===== config.mk =====
export PLATFORM = asap7
export DESIGN_NAME = alu_issue_stage
export DESIGN_NICKNAME = d
export VERILOG_FILES = /design/src/rtl/alu_issue_stage.sv
export SDC_FILE = /design/constraint.sdc
export NUM_CORES = 1
export LEC_CHECK = 0
export CORE_ASPECT_RATIO = 1.25
export CORE_UTILIZATION = 40
export CORNER = BC
export DETAILED_ROUTE_END_ITERATION = 12
export DONT_BUFFER_PORTS = 1
export PLACE_DENSITY = 0.56
export SKIP_LAST_GASP = 1
export SYNTH_ARGS = -nofsm -noshare
export SYNTH_HDL_FRONTEND = slang
export SYNTH_SLANG_ARGS = --single-unit

===== constraint.sdc =====
# times in ps, capacitances in fF
create_clock -name clk -period 510 [get_ports clk]
set_input_delay 102 -clock clk [delete_from_list [all_inputs] [get_ports clk]]
set_output_delay 102 -clock clk [all_outputs]
set_load 0.5 [all_outputs]

===== src/rtl/alu_issue_stage.sv =====
// Single-slot operand issue/retire stage in front of a combinational ALU, owning the register file.
// Latency: 1 cycle accept->out_valid; backpressure: out_ready=0 holds the slot and drops in_ready.
module alu_issue_stage #(
    parameter int WIDTH = 32,
    parameter int NREGS = 8,
    parameter int RADDR = $clog2(NREGS),
    parameter int CNT_W = 16
) (
    input  logic             clk,
    input  logic             rst_n,
    input  logic             in_valid,
    output logic             in_ready,
    input  logic [2:0]       in_op,
    input  logic [RADDR-1:0] in_rd,
    input  logic [RADDR-1:0] in_rs1,
    input  logic [RADDR-1:0] in_rs2,
    input  logic [WIDTH-1:0] in_imm,
    input  logic             in_use_imm,
    output logic [WIDTH-1:0] alu_a,
    output logic [WIDTH-1:0] alu_b,
    output logic [2:0]       alu_op,
    input  logic [WIDTH-1:0] alu_result,
    input  logic             alu_zero,
    output logic             out_valid,
    input  logic             out_ready,
    output logic [WIDTH-1:0] out_result,
    output logic             out_zero,
    output logic [RADDR-1:0] out_rd,
    input  logic             flush,
    input  logic [RADDR-1:0] dbg_raddr,
    output logic [WIDTH-1:0] dbg_rdata,
    output logic [CNT_W-1:0] retired_cnt
);

    typedef enum logic {
        S_EMPTY = 1'b0,
        S_FULL  = 1'b1
    } slot_state_t;

    slot_state_t      state_q, state_d;
    logic [2:0]       op_q;
    logic [RADDR-1:0] rd_q, rs1_q, rs2_q;
    logic [WIDTH-1:0] imm_q;
    logic             use_imm_q;
    logic [WIDTH-1:0] regs_q [NREGS];
    logic [CNT_W-1:0] cnt_q;

    logic accept;
    logic retire;

    assign out_valid = (state_q == S_FULL);
    assign in_ready  = !flush && (!out_valid || out_ready);
    assign accept    = in_valid && in_ready;
    assign retire    = out_valid && out_ready && !flush;

    always_comb begin
        state_d = state_q;
        if (flush) begin
            state_d = S_EMPTY;
        end else if (accept) begin
            state_d = S_FULL;
        end else if (retire) begin
            state_d = S_EMPTY;
        end
    end

    // Operands are read from the regfile at execute time, so a value retired
    // on the previous edge is already visible to the dependent instruction.
    always_comb begin
        alu_a  = '0;
        alu_b  = '0;
        alu_op = 3'b000;
        if (state_q == S_FULL) begin
            alu_op = op_q;
            if (rs1_q != '0) begin
                alu_a = regs_q[rs1_q];
            end
            if (use_imm_q) begin
                alu_b = imm_q;
            end else if (rs2_q != '0) begin
                alu_b = regs_q[rs2_q];
            end
        end
    end

    assign out_result  = alu_result;
    assign out_zero    = alu_zero;
    assign out_rd      = rd_q;
    assign dbg_rdata   = (dbg_raddr == '0) ? '0 : regs_q[dbg_raddr];
    assign retired_cnt = cnt_q;

    always_ff @(posedge clk) begin
        if (!rst_n) begin
            state_q <= S_EMPTY;
        end else begin
            state_q <= state_d;
        end
    end

    always_ff @(posedge clk) begin
        if (!rst_n) begin
            op_q      <= '0;
            rd_q      <= '0;
            rs1_q     <= '0;
            rs2_q     <= '0;
            imm_q     <= '0;
            use_imm_q <= 1'b0;
        end else if (accept) begin
            op_q      <= in_op;
            rd_q      <= in_rd;
            rs1_q     <= in_rs1;
            rs2_q     <= in_rs2;
            imm_q     <= in_imm;
            use_imm_q <= in_use_imm;
        end
    end

    always_ff @(posedge clk) begin
        if (!rst_n) begin
            for (int i = 0; i < NREGS; i++) begin
                regs_q[i] <= '0;
            end
        end else if (retire && (rd_q != '0)) begin
            regs_q[rd_q] <= alu_result;
        end
    end

    always_ff @(posedge clk) begin
        if (!rst_n) begin
            cnt_q <= '0;
        end else if (retire) begin
            cnt_q <= cnt_q + 1'b1;
        end
    end

endmodule


===== asap7_excerpts/config.mk =====
# From asap7/config.mk (excerpt)
# A value set with ?= is a default, which the design's own settings replace.
export DONT_USE_CELLS          = *x1p*_ASAP7* *xp*_ASAP7*
export DONT_USE_CELLS          += SDF* ICG*
export IO_PLACER_H             ?= M4
export IO_PLACER_V             ?= M5
export PLACE_DENSITY ?= 0.60
export MIN_ROUTING_LAYER       ?= M2
export MIN_CLK_ROUTING_LAYER   ?= M4
export MAX_ROUTING_LAYER       ?= M7

===== asap7_excerpts/tech.lef =====
# From asap7/lef/asap7_tech_1x_201209.lef (excerpt)
LAYER M2
  TYPE ROUTING ;
  DIRECTION HORIZONTAL ;
  WIDTH 0.018 ;
  PITCH 0.045 0.036 ;
END M2
LAYER M3
  TYPE ROUTING ;
  DIRECTION VERTICAL ;
  PITCH 0.036 ;
  WIDTH 0.018 ;
END M3
LAYER M4
  TYPE ROUTING ;
  DIRECTION HORIZONTAL ;
  PITCH 0.048 ;
  WIDTH 0.024 ;
END M4
LAYER M5
  TYPE ROUTING ;
  DIRECTION VERTICAL ;
  PITCH 0.048 ;
  WIDTH 0.024 ;
END M5
LAYER M6
  TYPE ROUTING ;
  DIRECTION HORIZONTAL ;
  PITCH 0.064 ;
  WIDTH 0.032 ;
END M6
LAYER M7
  TYPE ROUTING ;
  DIRECTION VERTICAL ;
  PITCH 0.064 ;
  WIDTH 0.032 ;
  TYPE ROUTING ;
  DIRECTION VERTICAL ;
END M7
# From asap7/lef/asap7sc7p5t_28_R_1x_220121a.lef (excerpt)
SITE asap7sc7p5t
  CLASS CORE ;
  SIZE 0.054 BY 0.270 ;
END asap7sc7p5t

===== asap7_excerpts/setRC.tcl =====
# From asap7/setRC.tcl (excerpt)
# Resistance in kohm and capacitance in fF, per um of wire. Final timing uses extracted values instead.
set_layer_rc -layer M2 -resistance 4.62311E-02 -capacitance 1.84542E-01
set_layer_rc -layer M3 -resistance 3.63251E-02 -capacitance 1.53955E-01
set_layer_rc -layer M4 -resistance 2.03083E-02 -capacitance 1.89434E-01
set_layer_rc -layer M5 -resistance 1.93005E-02 -capacitance 1.71593E-01
set_layer_rc -layer M6 -resistance 1.18619E-02 -capacitance 1.76146E-01
set_layer_rc -layer M7 -resistance 1.25311E-02 -capacitance 1.47030E-01
set_wire_rc -signal -resistance 3.23151E-02 -capacitance 1.73323E-01
set_wire_rc -clock -resistance 5.13971E-02 -capacitance 1.44549E-01

===== asap7_excerpts/cells.lib =====
/* Parts of the Liberty data used for synthesis and timing (excerpt, values as in the source).
   Cells: for some kinds of gate, the type with the most instances after synthesis of the first run.
   It also covers part of the worst setup path after layout of the first run. Delay tables are given
   for some arcs of that path, cut to the rows and columns near its slews and loads. Where several
   tables fit an arc's edges, the slowest sets its delay; tables that set no delay on this path are
   left out. Units and nominal conditions, the same in each file, are given once. Other cells,
   attributes and tables are omitted. */
/* asap7/lib/NLDM/asap7sc7p5t_AO_RVT_FF_nldm_211120.lib.gz */
library (asap7sc7p5t_AO_RVT_FF_nldm_211120) {
  delay_model : table_lookup;
  capacitive_load_unit (1,ff);
  leakage_power_unit : "1pW";
  time_unit : "1ps";
  voltage_unit : "1V";
  input_threshold_pct_fall : 50;
  input_threshold_pct_rise : 50;
  nom_temperature : 0;
  nom_voltage : 0.77;
  output_threshold_pct_fall : 50;
  output_threshold_pct_rise : 50;
  slew_lower_threshold_pct_fall : 10;
  slew_lower_threshold_pct_rise : 10;
  slew_upper_threshold_pct_fall : 90;
  slew_upper_threshold_pct_rise : 90;
  operating_conditions (PVT_0P77V_0C) {
    process : 1;
    temperature : 0;
    voltage : 0.77;
  }
  lu_table_template (delay_template_7x7_x1) {
    variable_1 : input_net_transition;
    variable_2 : total_output_net_capacitance;
  }
  cell (AO21x1_ASAP7_75t_R) {
    area : 0.08748;
    leakage_power () {
      value : 82.0151;
    }
    pin (Y) {
      direction : output;
      function : "(A1 * A2) + (B)";
    }
    pin (A1) {
      direction : input;
      capacitance : 0.620008;
      rise_capacitance : 0.620008;
      fall_capacitance : 0.611597;
    }
    pin (A2) {
      direction : input;
      capacitance : 0.634173;
      rise_capacitance : 0.634173;
      fall_capacitance : 0.634001;
    }
    pin (B) {
      direction : input;
      capacitance : 0.634463;
      rise_capacitance : 0.626818;
      fall_capacitance : 0.634463;
    }
  }
  cell (AO221x1_ASAP7_75t_R) {
    area : 0.1458;
    pin (Y) {
      direction : output;
      function : "(A1 * A2) + (B1 * B2) + (C)";
      timing () {
        related_pin : "A2";
        timing_sense : positive_unate;
        timing_type : combinational;
        when : "(A1 * B1 * !B2 * !C)";
        cell_fall (delay_template_7x7_x1) {
          index_1 ("40, 80, 160, 320");
          index_2 ("0.72, 1.44, 2.88");
          values ( \
            "26.7711, 29.3771, 33.7197", \
            "30.9819, 33.7368, 38.1696", \
            "37.1949, 40.1259, 44.7884", \
            "46.2832, 49.5504, 54.7185" \
          );
        }
      }
    }
    pin (A1) {
      direction : input;
      capacitance : 0.524398;
      rise_capacitance : 0.51688;
      fall_capacitance : 0.524398;
    }
    pin (A2) {
      direction : input;
      capacitance : 0.490212;
      rise_capacitance : 0.487368;
      fall_capacitance : 0.490212;
    }
    pin (B1) {
      direction : input;
      capacitance : 0.570435;
      rise_capacitance : 0.570421;
      fall_capacitance : 0.570435;
    }
    pin (B2) {
      direction : input;
      capacitance : 0.537586;
      rise_capacitance : 0.537586;
      fall_capacitance : 0.532511;
    }
    pin (C) {
      direction : input;
      capacitance : 0.534412;
      rise_capacitance : 0.526688;
      fall_capacitance : 0.534412;
    }
  }
}
/* asap7/lib/NLDM/asap7sc7p5t_INVBUF_RVT_FF_nldm_220122.lib.gz */
library (asap7sc7p5t_INVBUF_RVT_FF_nldm_211120) {
  lu_table_template (delay_template_7x7_x1) {
    variable_1 : input_net_transition;
    variable_2 : total_output_net_capacitance;
  }
  cell (BUFx16f_ASAP7_75t_R) {
    area : 0.32076;
    pin (Y) {
      direction : output;
      function : "A";
      timing () {
        related_pin : "A";
        timing_sense : positive_unate;
        timing_type : combinational;
        cell_fall (delay_template_7x7_x1) {
          index_1 ("20, 40, 80");
          index_2 ("46.08, 92.16, 184.32");
          values ( \
            "27.3679, 35.5631, 51.3847", \
            "32.7089, 40.966, 56.8018", \
            "40.2297, 48.6164, 64.4996" \
          );
        }
      }
    }
    pin (A) {
      direction : input;
      capacitance : 2.5975;
      rise_capacitance : 2.59713;
      fall_capacitance : 2.5975;
    }
  }
  cell (INVx1_ASAP7_75t_R) {
    area : 0.04374;
    leakage_power () {
      value : 32.6162;
    }
    pin (Y) {
      direction : output;
      function : "!A";
    }
    pin (A) {
      direction : input;
      capacitance : 0.683716;
      rise_capacitance : 0.683678;
      fall_capacitance : 0.683716;
    }
  }
}
/* asap7/lib/NLDM/asap7sc7p5t_OA_RVT_FF_nldm_211120.lib.gz */
library (asap7sc7p5t_OA_RVT_FF_nldm_211120) {
  lu_table_template (delay_template_7x7_x1) {
    variable_1 : input_net_transition;
    variable_2 : total_output_net_capacitance;
  }
  cell (OA211x2_ASAP7_75t_R) {
    area : 0.11664;
    leakage_power () {
      value : 109.87;
    }
    pin (Y) {
      direction : output;
      function : "(A1 * B * C) + (A2 * B * C)";
    }
    pin (A1) {
      direction : input;
      capacitance : 0.541166;
      rise_capacitance : 0.536639;
      fall_capacitance : 0.541166;
    }
    pin (A2) {
      direction : input;
      capacitance : 0.570419;
      rise_capacitance : 0.570067;
      fall_capacitance : 0.570419;
    }
    pin (B) {
      direction : input;
      capacitance : 0.437017;
      rise_capacitance : 0.437017;
      fall_capacitance : 0.430291;
    }
    pin (C) {
      direction : input;
      capacitance : 0.447261;
      rise_capacitance : 0.447261;
      fall_capacitance : 0.439142;
    }
  }
  cell (OA21x2_ASAP7_75t_R) {
    area : 0.10206;
    pin (Y) {
      direction : output;
      function : "(A1 * B) + (A2 * B)";
      timing () {
        related_pin : "B";
        timing_sense : positive_unate;
        timing_type : combinational;
        when : "(A1 * !A2)";
        cell_fall (delay_template_7x7_x1) {
          index_1 ("10, 20");
          index_2 ("1.44, 2.88, 5.76");
          values ( \
            "14.1212, 16.2854, 20.017", \
            "17.225, 19.4093, 23.1649" \
          );
        }
      }
    }
    pin (A1) {
      direction : input;
      capacitance : 0.618357;
      rise_capacitance : 0.61012;
      fall_capacitance : 0.618357;
    }
    pin (A2) {
      direction : input;
      capacitance : 0.64849;
      rise_capacitance : 0.64849;
      fall_capacitance : 0.648421;
    }
    pin (B) {
      direction : input;
      capacitance : 0.636321;
      rise_capacitance : 0.636321;
      fall_capacitance : 0.629252;
    }
  }
}
/* asap7/lib/NLDM/asap7sc7p5t_SIMPLE_RVT_FF_nldm_211120.lib.gz */
library (asap7sc7p5t_SIMPLE_RVT_FF_nldm_250407) {
  lu_table_template (delay_template_7x7) {
    variable_1 : input_net_transition;
    variable_2 : total_output_net_capacitance;
  }
  cell (AND2x2_ASAP7_75t_R) {
    area : 0.08748;
    pin (Y) {
      direction : output;
      function : "(A * B)";
      timing () {
        related_pin : "A";
        timing_sense : positive_unate;
        timing_type : combinational;
        cell_fall (delay_template_7x7) {
          index_1 ("160, 320");
          index_2 ("11.52, 23.04, 46.08");
          values ( \
            "57.8752, 71.442, 98.2539", \
            "75.2738, 89.032, 115.719" \
          );
        }
      }
    }
    pin (A) {
      direction : input;
      capacitance : 0.565527;
      rise_capacitance : 0.565527;
      fall_capacitance : 0.554236;
    }
    pin (B) {
      direction : input;
      capacitance : 0.577011;
      rise_capacitance : 0.576139;
      fall_capacitance : 0.577011;
    }
  }
}
/* asap7/lib/NLDM/asap7sc7p5t_SEQ_RVT_FF_nldm_220123.lib */
library (asap7sc7p5t_SEQ_RVT_FF_nldm_220123) {
  cell (DFFHQNx1_ASAP7_75t_R) {
    area : 0.2916;
    leakage_power () {
      value : 150.698;
    }
    pin (QN) {
      direction : output;
      function : "IQN";
    }
    pin (CLK) {
      direction : input;
      capacitance : 0.52201;
      rise_capacitance : 0.517449;
      fall_capacitance : 0.52201;
    }
    pin (D) {
      direction : input;
      capacitance : 0.62135;
      rise_capacitance : 0.62135;
      fall_capacitance : 0.619256;
    }
    ff (IQN,IQNN) {
      clocked_on : "CLK";
      next_state : "!D";
    }
  }
}

== The excerpt's cells in the synthesized netlist of the first run ==
{| class="wikitable"
|+ Instances and area
! library cell !! count !! area (sq um)
|-
| AO21x1 || 388 || 33.942
|-
| OA211x2 || 306 || 35.692
|-
| DFFHQNx1 || 292 || 85.147
|-
| INVx1 || 251 || 10.979
|-
| AND2x2 || 170 || 14.872
|-
| AO221x1 || 63 || 9.185
|-
| OA21x2 || 34 || 3.470
|-
| types not in the excerpt (22) || 910 || 81.838
|-
| all cells || 2,414 || 275.125
|}

== Worst setup path after layout of the first run, arc by arc ==
With extracted wires. A load is pins plus wire; the timer also models wire resistance, so a delay can differ from the table's value at that load.

* Path kind: input to output
* Arrival at the input port: 102.0 ps

{| class="wikitable"
|+ Arcs
! library cell !! pins !! edge in and out !! input wire delay (ps) !! input transition (ps) !! load (fF) !! arc delay (ps)
|-
| BUFx16f || A -> Y || fall -> fall || 14.0 || 44.4 || 103.77 || 27.1
|-
| AND2x2 || A -> Y || fall -> fall || 96.4 || 304.4 || 31.37 || 90.9
|-
| AO221x1 || A2 -> Y || fall -> fall || 13.1 || 100.0 || 0.82 || 32.9
|-
| OA21x2 || B -> Y || fall -> fall || 0.1 || 13.0 || 1.84 || 15.5
|}

* Arrival time: 392.4 ps
* Data required time: 408.0 ps
* Path slack: 15.6 ps

==> results of run 1 <==
-- final cells by class --
cell class	count	area share, %
inverters	254	4.098
repair buffers	38	1.515
well taps	216	2.305
multi-input cells	1597	58.04
flip-flops and latches	292	31.19
clock buffers	32	2.849
-- metal layers --
metal  global-route usage (%)  vias to the layer above  part of all wire [%]  wire [um]
M1                          -                     7986                     -          -
M2                      29.74                    12770                    35       3256
M3                      28.63                     1921                    49       4572
M4                      4.364                      261                    13       1197
M5                      3.478                        8                   4.1        385
M6                    0.03146                        4                 0.011          1
M7                     0.1964                        -                  0.13         12
-- per-stage QoR --
| stage | power (mW) | area [um^2] |
|---|---|---|
| detailed placement | 1.173 | 264.8 |
| floorplan | 1.170 | 275.1 |
| global placement | 1.173 | 264.8 |
| global route | 1.954 | 273.2 |
| finish | 1.922 | 273.2 |
| CTS | 1.903 | 272.6 |
-- state kept, by name (all words and copies together), names as in the netlist, named ones only --
name	count
rs1_q	3
rs2_q	3
use_imm_q	1
imm_q	32
op_q	3
out_valid	1
regs_q	224
out_rd	3
retired_cnt	16
-- critical path, delay by kind of cell --
family,cells,cell delay (ps)
buffers and inverters,1,27
AOI/OAI and AO/OA,2,48
and+or+nand+nor,1,91
-- final timing paths --
check,endpoint,depth (start not counted),start,slack (ps)
setup reg to reg,imm_q[14],5,out_valid,196
setup / recovery,dbg_rdata[22],4,dbg_raddr[1],16
hold / removal,regs_q[1][2],1,alu_result[2],33
hold reg to reg,retired_cnt[11],1,retired_cnt[11],44
-- cells by family (layout without fill, tap and decap cells) --
logic type	Yosys count	in the layout	synth area share (%)
AOI/OAI and AO/OA	923	923	35.92
DFF	292	292	30.95
xor gates and xnor gates	3	3	0.1749
buffers and inverters	525	324	11.42
and+or+nand+nor	671	671	21.54
-- where the power goes --
group	switching [mW]	total [mW]	internal [mW]
Combinational	0.146	0.271	0.124
Sequential	0.0180	0.896	0.878
Clock	0.334	0.755	0.420
-- layout by cell type, fill, tap and decap left out, types with 2 or more instances in the layout --
cell type,count
DFFHQNx1,288
DFFHQNx2,3
OR4x1,8
BUFx6f,6
INVx1,250
XNOR2x2,3
AND4x1,3
BUFx2,2
AND5x1,3
BUFx12,6
AOI22x1,32
OA21x2,34
BUFx3,30
AO32x1,32
AND3x1,140
AO21x1,388
AND2x2,170
NOR2x1,114
OA211x2,306
OAI21x1,66
BUFx16f,18
NAND3x1,2
NAND2x1,180
OR2x2,4
OR5x1,5
AO221x1,63
INVx2,3
BUFx8,3
BUFx4f,5
OR3x1,39
==> flow_summary.yaml, run 1 <==
run_status:
  status: "finished, violations left"
  violations: "max-slew violations"
clock_tree:
  cts_root_buf: "BUFx8"
  clk_latency_ps: 70
  ctsResizeCount: 0
  clock_path_buffers: 3
  postCtsHoldBufs: 0
  cts_setup_buffers: 0
  numCtsBuffers: 18
  cts_tree: "built"
  htreeDepth: 1
  clkSinkCount: 292
  cts.reportedPaths.clkPinSlew_ps: 14
place:
  gp_congestion: 0.5858
  port_buffers: 0
  pre_cts_ws_ps: 130.7
  dp_hpwl_um: 5656
  place_inst: 2395
floorplanning:
  die_h_um: 31.32
  dieArea_um2: 797.3
  die_x_um: 25.46
  num_rows: 108
  core_um2: 681.8
  io-pin-count: 239
  start_util_pct: 40.35
drt:
  post_drt_via_cell_ratio: 9.450
  drtIter0Drc: 724
  routed_wl_um: 9426
  ant_nets: 0
  drt_pass1_iterations: 4
  post_drt_wl_per_cell_um: 3.881
  vias: 22950
  route.detailed.drc: 0
yosys:
  async_flop_share_pct: 0
  synth.most_common_cell: "AO21x1"
  synthCells: 2414
  synth_ff_type: "DFFHQNx1"
  yosysTopAreaCell: "DFFHQNx1"
  synthTopCellsByCount: "388 x AO21x1, 306 x OA211x2, 292 x DFFHQNx1"
  syn_nets: 2500
  yosys.area.top_type_share_pct: 30.95
  yosysWarnings: 1
  synthTopCellsByArea: "DFFHQNx1 31%, OA211x2 13%, AO21x1 12%, BUFx2 6.4%, NAND2x1 5.7%"
  yosysUniqueCellTypes: 29
  ys_ff_latch: 292
  ys_seq_area_share_pct: 30.95
  avgSynthCellArea_um2: 0.1140
  syn_area_um2: 275.1
critical_path:
  crit_chain: "BUFx16f, AND2x2, AO221x1, OA21x2"
  cpMaxStageDelayCell: "AND2x2"
  path_class: "input port to primary output"
  end_kind: "primary output"
  start_kind: "input port"
  worstPathArrival_ps: 392
  slowest_delay_ps: 91
  cp_max_fo: 96
  worst_ep_required_time_ps: 408
timing:
  rsz0062_at_grt: "no"
  finalCritPeriodShare_pct: 96.93
  relSlewSlack_pct: -4.810
  slew_viol_final: 61
  finalSetupViolations: 0
  worst_pin_slew_ps: 335.4
  period_minus_slack_ps: 494.4
  tns_ps: 0
  hold_viol: 0
  setup_ws_ps: 15.64
  clock_skew_ps: 6.675
  holdWs_ps: 32.95
  clock.fmax_mhz: 2023
cells_and_area:
  drive_gt1_share_pct: 27.07
  syn_to_final_growth_pct: -0.6837
  nFillCells: 3379
  diodes: 0
  multiInputGateArea_um2: 158.6
  fin_util_pct: 40.08
  stdcell_count: 2429
  num-nets-final: 2287
  regArea_um2: 85.22
global_routing:
  grt_usage_pct: 13.67
  grt_overflow: 0
  grt_max_degree: 262
  grt_pass1_vias: 19630
  grt_first_pass_wirelength_um: 13070
pwr:
  powerDensity_mw_per_mm2: 7033
  p_leak_nw: 188.2
  irDropWorstVdd_uv: 2748
hold_path:
  hold_class: "input port to register"
run:
  maxCapViolCount: 0
(Power assumes the default switching activity.)
==> run 2, diff against run 1 <==
Settings changed: ABC_AREA set to 1, MAX_ROUTING_LAYER set to M5.
==> run 2 against run 1 <==
Compared with the run above:
- the flow now finishes without violations
- hold slack gained 1.5 ps
- fmax grew 8.6%
- sequential power shrank 1%
- final cell count shrank 11%
- synthesized cell count shrank 12%
- die area shrank 4.2%
- critical path depth grew 3
- clock power shrank 10%
- critical path type is now register to primary output
==> flow_summary.yaml, run 2 <==
place:
  dp_hpwl_um: 5333
  pre_cts_ws_ps: 116.6
  place_area_um2: 254.3
  gp_congestion: 0.6324
  port_buffers: 0
clock_tree:
  cts_root_buf: "BUFx8"
  cts_tree: "built"
  ctsResizeCount: 0
  cts.reportedPaths.clkPinSlew_ps: 15
  cts_setup_buffers: 0
  clock_path_buffers: 3
  clkSinkCount: 292
  clk_latency_ps: 70
  numCtsBuffers: 17
  htreeDepth: 1
  postCtsHoldBufs: 0
global_routing:
  grt_max_degree: 129
  grt_overflow: 0
  grt_first_pass_wirelength_um: 11820
  grt_usage_pct: 16.77
  grt_pass1_vias: 17770
cells_and_area:
  final_common_cell: "AO21x1"
  design_area_um2: 261.4
  syn_to_final_growth_pct: -0.5437
  largest-register: "regs_q"
  nFillCells: 3167
  largest_reg_flops: 224
  fin_util_pct: 40.27
  final_cell_mix: "462 x AO21x1, 289 x DFFHQNx1, 192 x OAI22x1, 162 x INVx1, 139 x AOI21x1"
  diodes: 0
  num-nets-final: 2027
  drive_gt1_share_pct: 17.53
drt:
  post_drt_wl_per_cell_um: 3.903
  vias: 20530
  post_drt_via_cell_ratio: 9.498
  ant_nets: 0
  routed_wl_um: 8434
  route.detailed.drc: 0
  drtIter0Drc: 388
  drt_pass1_iterations: 4
floorplanning:
  dieArea_um2: 764.2
  io-pin-count: 239
  die_h_um: 30.66
  die_x_um: 24.93
  core_um2: 649.1
  num_rows: 105
  start_util_pct: 40.49
yosys:
  synth.most_common_cell: "AO21x1"
  synthTopCellsByArea: "DFFHQNx1 32%, AO21x1 15%, OAI22x1 11%, AOI21x1 6.2%, BUFx2 5.3%"
  syn_nets: 2200
  yosys.area.top_type_share_pct: 32.40
  ys_seq_area_share_pct: 32.40
  synthCells: 2114
  avgSynthCellArea_um2: 0.1243
  yosysWarnings: 1
  async_flop_share_pct: 0
  yosysTopAreaCell: "DFFHQNx1"
  yosysUniqueCellTypes: 27
  syn_area_um2: 262.8
  synthTopCellsByCount: "462 x AO21x1, 292 x DFFHQNx1, 192 x BUFx2, 192 x OAI22x1, 167 x INVx1"
  ys_ff_latch: 292
  synth_ff_type: "DFFHQNx1"
pwr:
  p_comb_share_pct: 17.8
  powerDensity_mw_per_mm2: 7279
  irDropWorstVdd_uv: 2898
  pwr-share-seq_pct: 46.6
  p_int_mw: 1.350
  clkPwrFrac_pct: 35.7
  swShare_pct: 29.01
  switchingPower_mw: 0.5520
  p_leak_nw: 154.0
critical_path:
  end_kind: "primary output"
  path_class: "register to primary output"
  start_kind: "register"
  worst_ep_required_time_ps: 408
  r2r-start: "out_rd[2]"
  cp_max_fo: 64
  worstPathArrival_ps: 353
timing:
  tns_ps: 0
  clock_skew_ps: 8.297
  setup_ws_ps: 54.83
  worst_pin_slew_ps: 317.9
  relSlewSlack_pct: 0.6646
  finalCritPeriodShare_pct: 89.25
  clock.fmax_mhz: 2197
  slew_viol_final: 0
  finalSetupViolations: 0
  hold_viol: 0
  rsz0062_at_grt: "no"
  holdWs_ps: 34.48
  period_minus_slack_ps: 455.2
run_status:
  status: "finished, final reports clean"
hold_path:
  hold_class: "register to register"
  worstHoldStart: "regs_q[3][20]"
run:
  maxCapViolCount: 0
run 2: cell types whose count changed after synthesis, moves of 93 or more:
cell and delta:
NOR2x1 -93, AOI21x1 +139, OA211x2 -233, AND3x1 -94
AND2x2 -163, OA21x2 +101, OAI22x1 +192
run 2: worst max-delay path: stages, from the launching register on:
cell      delay [ps]
DFFHQNx1          35
BUFx3             34
INVx1             16
BUFx3             56
NOR2x1            24
BUFx3             38
AOI21x1           16
AOI211x1          30
run 2: worst paths after layout:
check | cells after the start | slack [ps] | endpoint
min | 1 | 34 | regs_q[3][20]
max | 7 | 55 | alu_a[30]
min reg2reg | 1 | 34 | regs_q[3][20]
max reg2reg | 7 | 152 | regs_q[7][9]
run 2: cell families (layout without fill, tap and decap cells):
logic type | after synthesis | in the layout | synth area share (%)
AND/OR/NAND/NOR | 275 | 275 | 9.680
XOR/XNOR | 1 | 1 | 0.06102
flip-flops | 292 | 292 | 32.40
AO/OA/AOI/OAI | 1137 | 1137 | 47.45
buffers and inverters | 409 | 246 | 10.41
run 2: stage by stage:
step	total power, mW	instances
3_5_place_dp	1.248	2132
4_1_cts	1.901	2161
2_1_floorplan	1.218	2114
3_3_place_gp	1.247	2132
6_report	1.903	2161
5_1_grt	1.936	2161
run 2: power by group through the flow:
| stage | sequential, mW | combinational (mW) | clock (mW) |
|---|---|---|---|
| 2_1_floorplan | 0.913 | 0.305 | 0 |
| 3_3_place_gp | 0.917 | 0.330 | 0 |
| 3_5_place_dp | 0.917 | 0.331 | 0 |
| 4_1_cts | 0.888 | 0.332 | 0.681 |
| 5_1_grt | 0.886 | 0.347 | 0.703 |
| 6_report | 0.886 | 0.338 | 0.679 |
run 2: cell type report:
type                    instances  area (um^2)  area share, %
multi-input cells            1413        150.3          57.50
flip-flops and latches        292        85.19          32.59
inverters                     168        7.436          2.845
clock buffers                  25        6.299          2.410
well taps                     210        6.124          2.343
repair buffers                 49        5.220          1.997
clock inverters                 4       0.8165         0.3124
run 2: layer usage:
metal	vias to the layer above	GRT usage [%]	part of all wire [%]	wire length (um)
M7	-	-	0	0
M6	0	-	0	0
M5	0	3.913	4.7	398
M4	239	3.605	11	914
M3	1513	25.88	47	4002
M2	11630	29.40	37	3119
M1	7148	-	-	-
==> run 3, diff against run 2 <==
==> constraint.sdc (replaced) <==
# times in ps, capacitances in fF
create_clock -name clk -period 510 [get_ports clk]
set_input_delay 102 -clock clk [delete_from_list [all_inputs] [get_ports clk]]
set_output_delay 102 -clock clk [all_outputs]
set_load 1 [all_outputs]
==> run 3 against run 2 <==
Compared with the run above:
- hold slack worse by 0.15 ps
- final cell count down 0.28%
- cell area about the same
- routed wire length down 2.8%
- total power up 4.5%
- worst setup slack worse by 4.9 ps
- sequential cell count unchanged
- via count down 2.4%
- critical path type unchanged
- clock-buffer cell count up 3
==> flow_summary.yaml, run 3 (synthesis results as in run 2) <==
run_status:
  status: "finished, final reports clean"
timing:
  hold_viol: 0
  slew_viol_final: 0
  period_minus_slack_ps: 460.1
  worst_pin_slew_ps: 259.2
  clock.fmax_mhz: 2174
  clock_skew_ps: 5.254
  relSlewSlack_pct: 19.01
  finalSetupViolations: 0
  rsz0062_at_grt: "no"
  tns_ps: 0
  setup_ws_ps: 49.92
  finalCritPeriodShare_pct: 90.21
drt:
  post_drt_wl_per_cell_um: 3.806
  drt_pass1_iterations: 4
  routed_wl_um: 8201
  drtIter0Drc: 409
  route.detailed.drc: 0
  vias: 20030
  ant_nets: 0
  post_drt_via_cell_ratio: 9.295
clock_tree:
  cts.reportedPaths.clkPinSlew_ps: 14
  ctsResizeCount: 0
  cts_root_buf: "BUFx8"
  cts_tree: "built"
  numCtsBuffers: 18
  clkSinkCount: 292
  postCtsHoldBufs: 0
  cts_setup_buffers: 0
  htreeDepth: 1
  clock_path_buffers: 3
  clk_latency_ps: 68
place:
  pre_cts_ws_ps: 124.1
  port_buffers: 0
  dp_hpwl_um: 5231
  gp_congestion: 0.6227
  place_inst: 2127
pwr:
  pwr-share-seq_pct: 44.7
  p_leak_nw: 154.2
  clkPwrFrac_pct: 38.5
  p_int_mw: 1.445
  irDropWorstVdd_uv: 2912
  switchingPower_mw: 0.5440
  powerDensity_mw_per_mm2: 7604
  p_comb_share_pct: 16.8
  swShare_pct: 27.35
critical_path:
  r2r-start: "out_valid"
  cp_max_fo: 64
  end_kind: "primary output"
  path_class: "register to primary output"
  r2r_slack_ps: 161
  start_kind: "register"
  worst_ep_required_time_ps: 408
  worstPathArrival_ps: 358
hold_path:
  hold_class: "register to register"
  worstHoldStart: "regs_q[3][10]"
cells_and_area:
  stdcell_count: 2155
  drive_gt1_share_pct: 17.28
  nFillCells: 3226
  diodes: 0
  largest-register: "regs_q"
  largest_reg_flops: 224
  fin_util_pct: 40.30
  num-nets-final: 2023
  syn_to_final_growth_pct: -0.4714
  final_cell_mix: "462 x AO21x1, 289 x DFFHQNx1, 192 x OAI22x1, 162 x INVx1, 139 x AOI21x1"
  final_common_cell: "AO21x1"
floorplanning:
  die_h_um: 30.66
  io-pin-count: 239
  core_um2: 649.1
  die_x_um: 24.93
  dieArea_um2: 764.2
  num_rows: 105
  start_util_pct: 40.49
global_routing:
  grt_first_pass_wirelength_um: 11550
  grt_pass1_vias: 17420
  grt_usage_pct: 16.30
  grt_max_degree: 98
  grt_overflow: 0
run:
  maxCapViolCount: 0
[run 3: worst paths after layout]
check | to | cells past startpoint
max | alu_a[5] | 7
max reg2reg | regs_q[6][16] | 7
min reg2reg | regs_q[3][10] | 1
min | regs_q[3][10] | 1
[run 3: layer usage]
| layer | wire (um) | GRT usage [%] |
|---|---|---|
| M7 | 0 | - |
| M6 | 0 | - |
| M5 | 327 | 3.280 |
| M4 | 892 | 3.926 |
| M3 | 3927 | 25.57 |
| M2 | 3053 | 28.12 |
[run 3: cell type report]
class / count / area [um^2] / area share [%]
Sequential cell: 292 / 85.19 / 32.57
Clock buffer: 28 / 7.975 / 3.049
Tap cell: 210 / 6.124 / 2.341
Inverter: 168 / 7.436 / 2.843
Multi-Input combinational cell: 1413 / 150.3 / 57.46
Timing Repair Buffer: 44 / 4.549 / 1.739
[run 3: power groups by stage]
stage / clock network, mW / registers [mW] / logic (mW)
after CTS: 0.771 / 0.889 / 0.330
final: 0.766 / 0.889 / 0.334
after detailed placement: 0 / 0.917 / 0.330
after global placement: 0 / 0.917 / 0.329
after global routing: 0.795 / 0.888 / 0.345
after floorplan: 0 / 0.913 / 0.308
[run 3: per-stage QoR]
step | instance area [um^2] | hold WS, ps | total power, mW
2_1_floorplan | 262.8 | 33.43 | 1.221
3_3_place_gp | 253.6 | 34.12 | 1.245
3_5_place_dp | 253.6 | 34.52 | 1.247
4_1_cts | 261.6 | 31.74 | 1.991
5_1_grt | 261.6 | 32.40 | 2.027
6_report | 261.6 | 34.34 | 1.989
[run 3: critical path: stages (launching register included)]
cell	delay, ps
DFFHQNx1	34
BUFx3	38
INVx1	15
BUFx3	55
NOR2x1	18
BUFx3	53
AOI21x1	23
AOI211x1	22
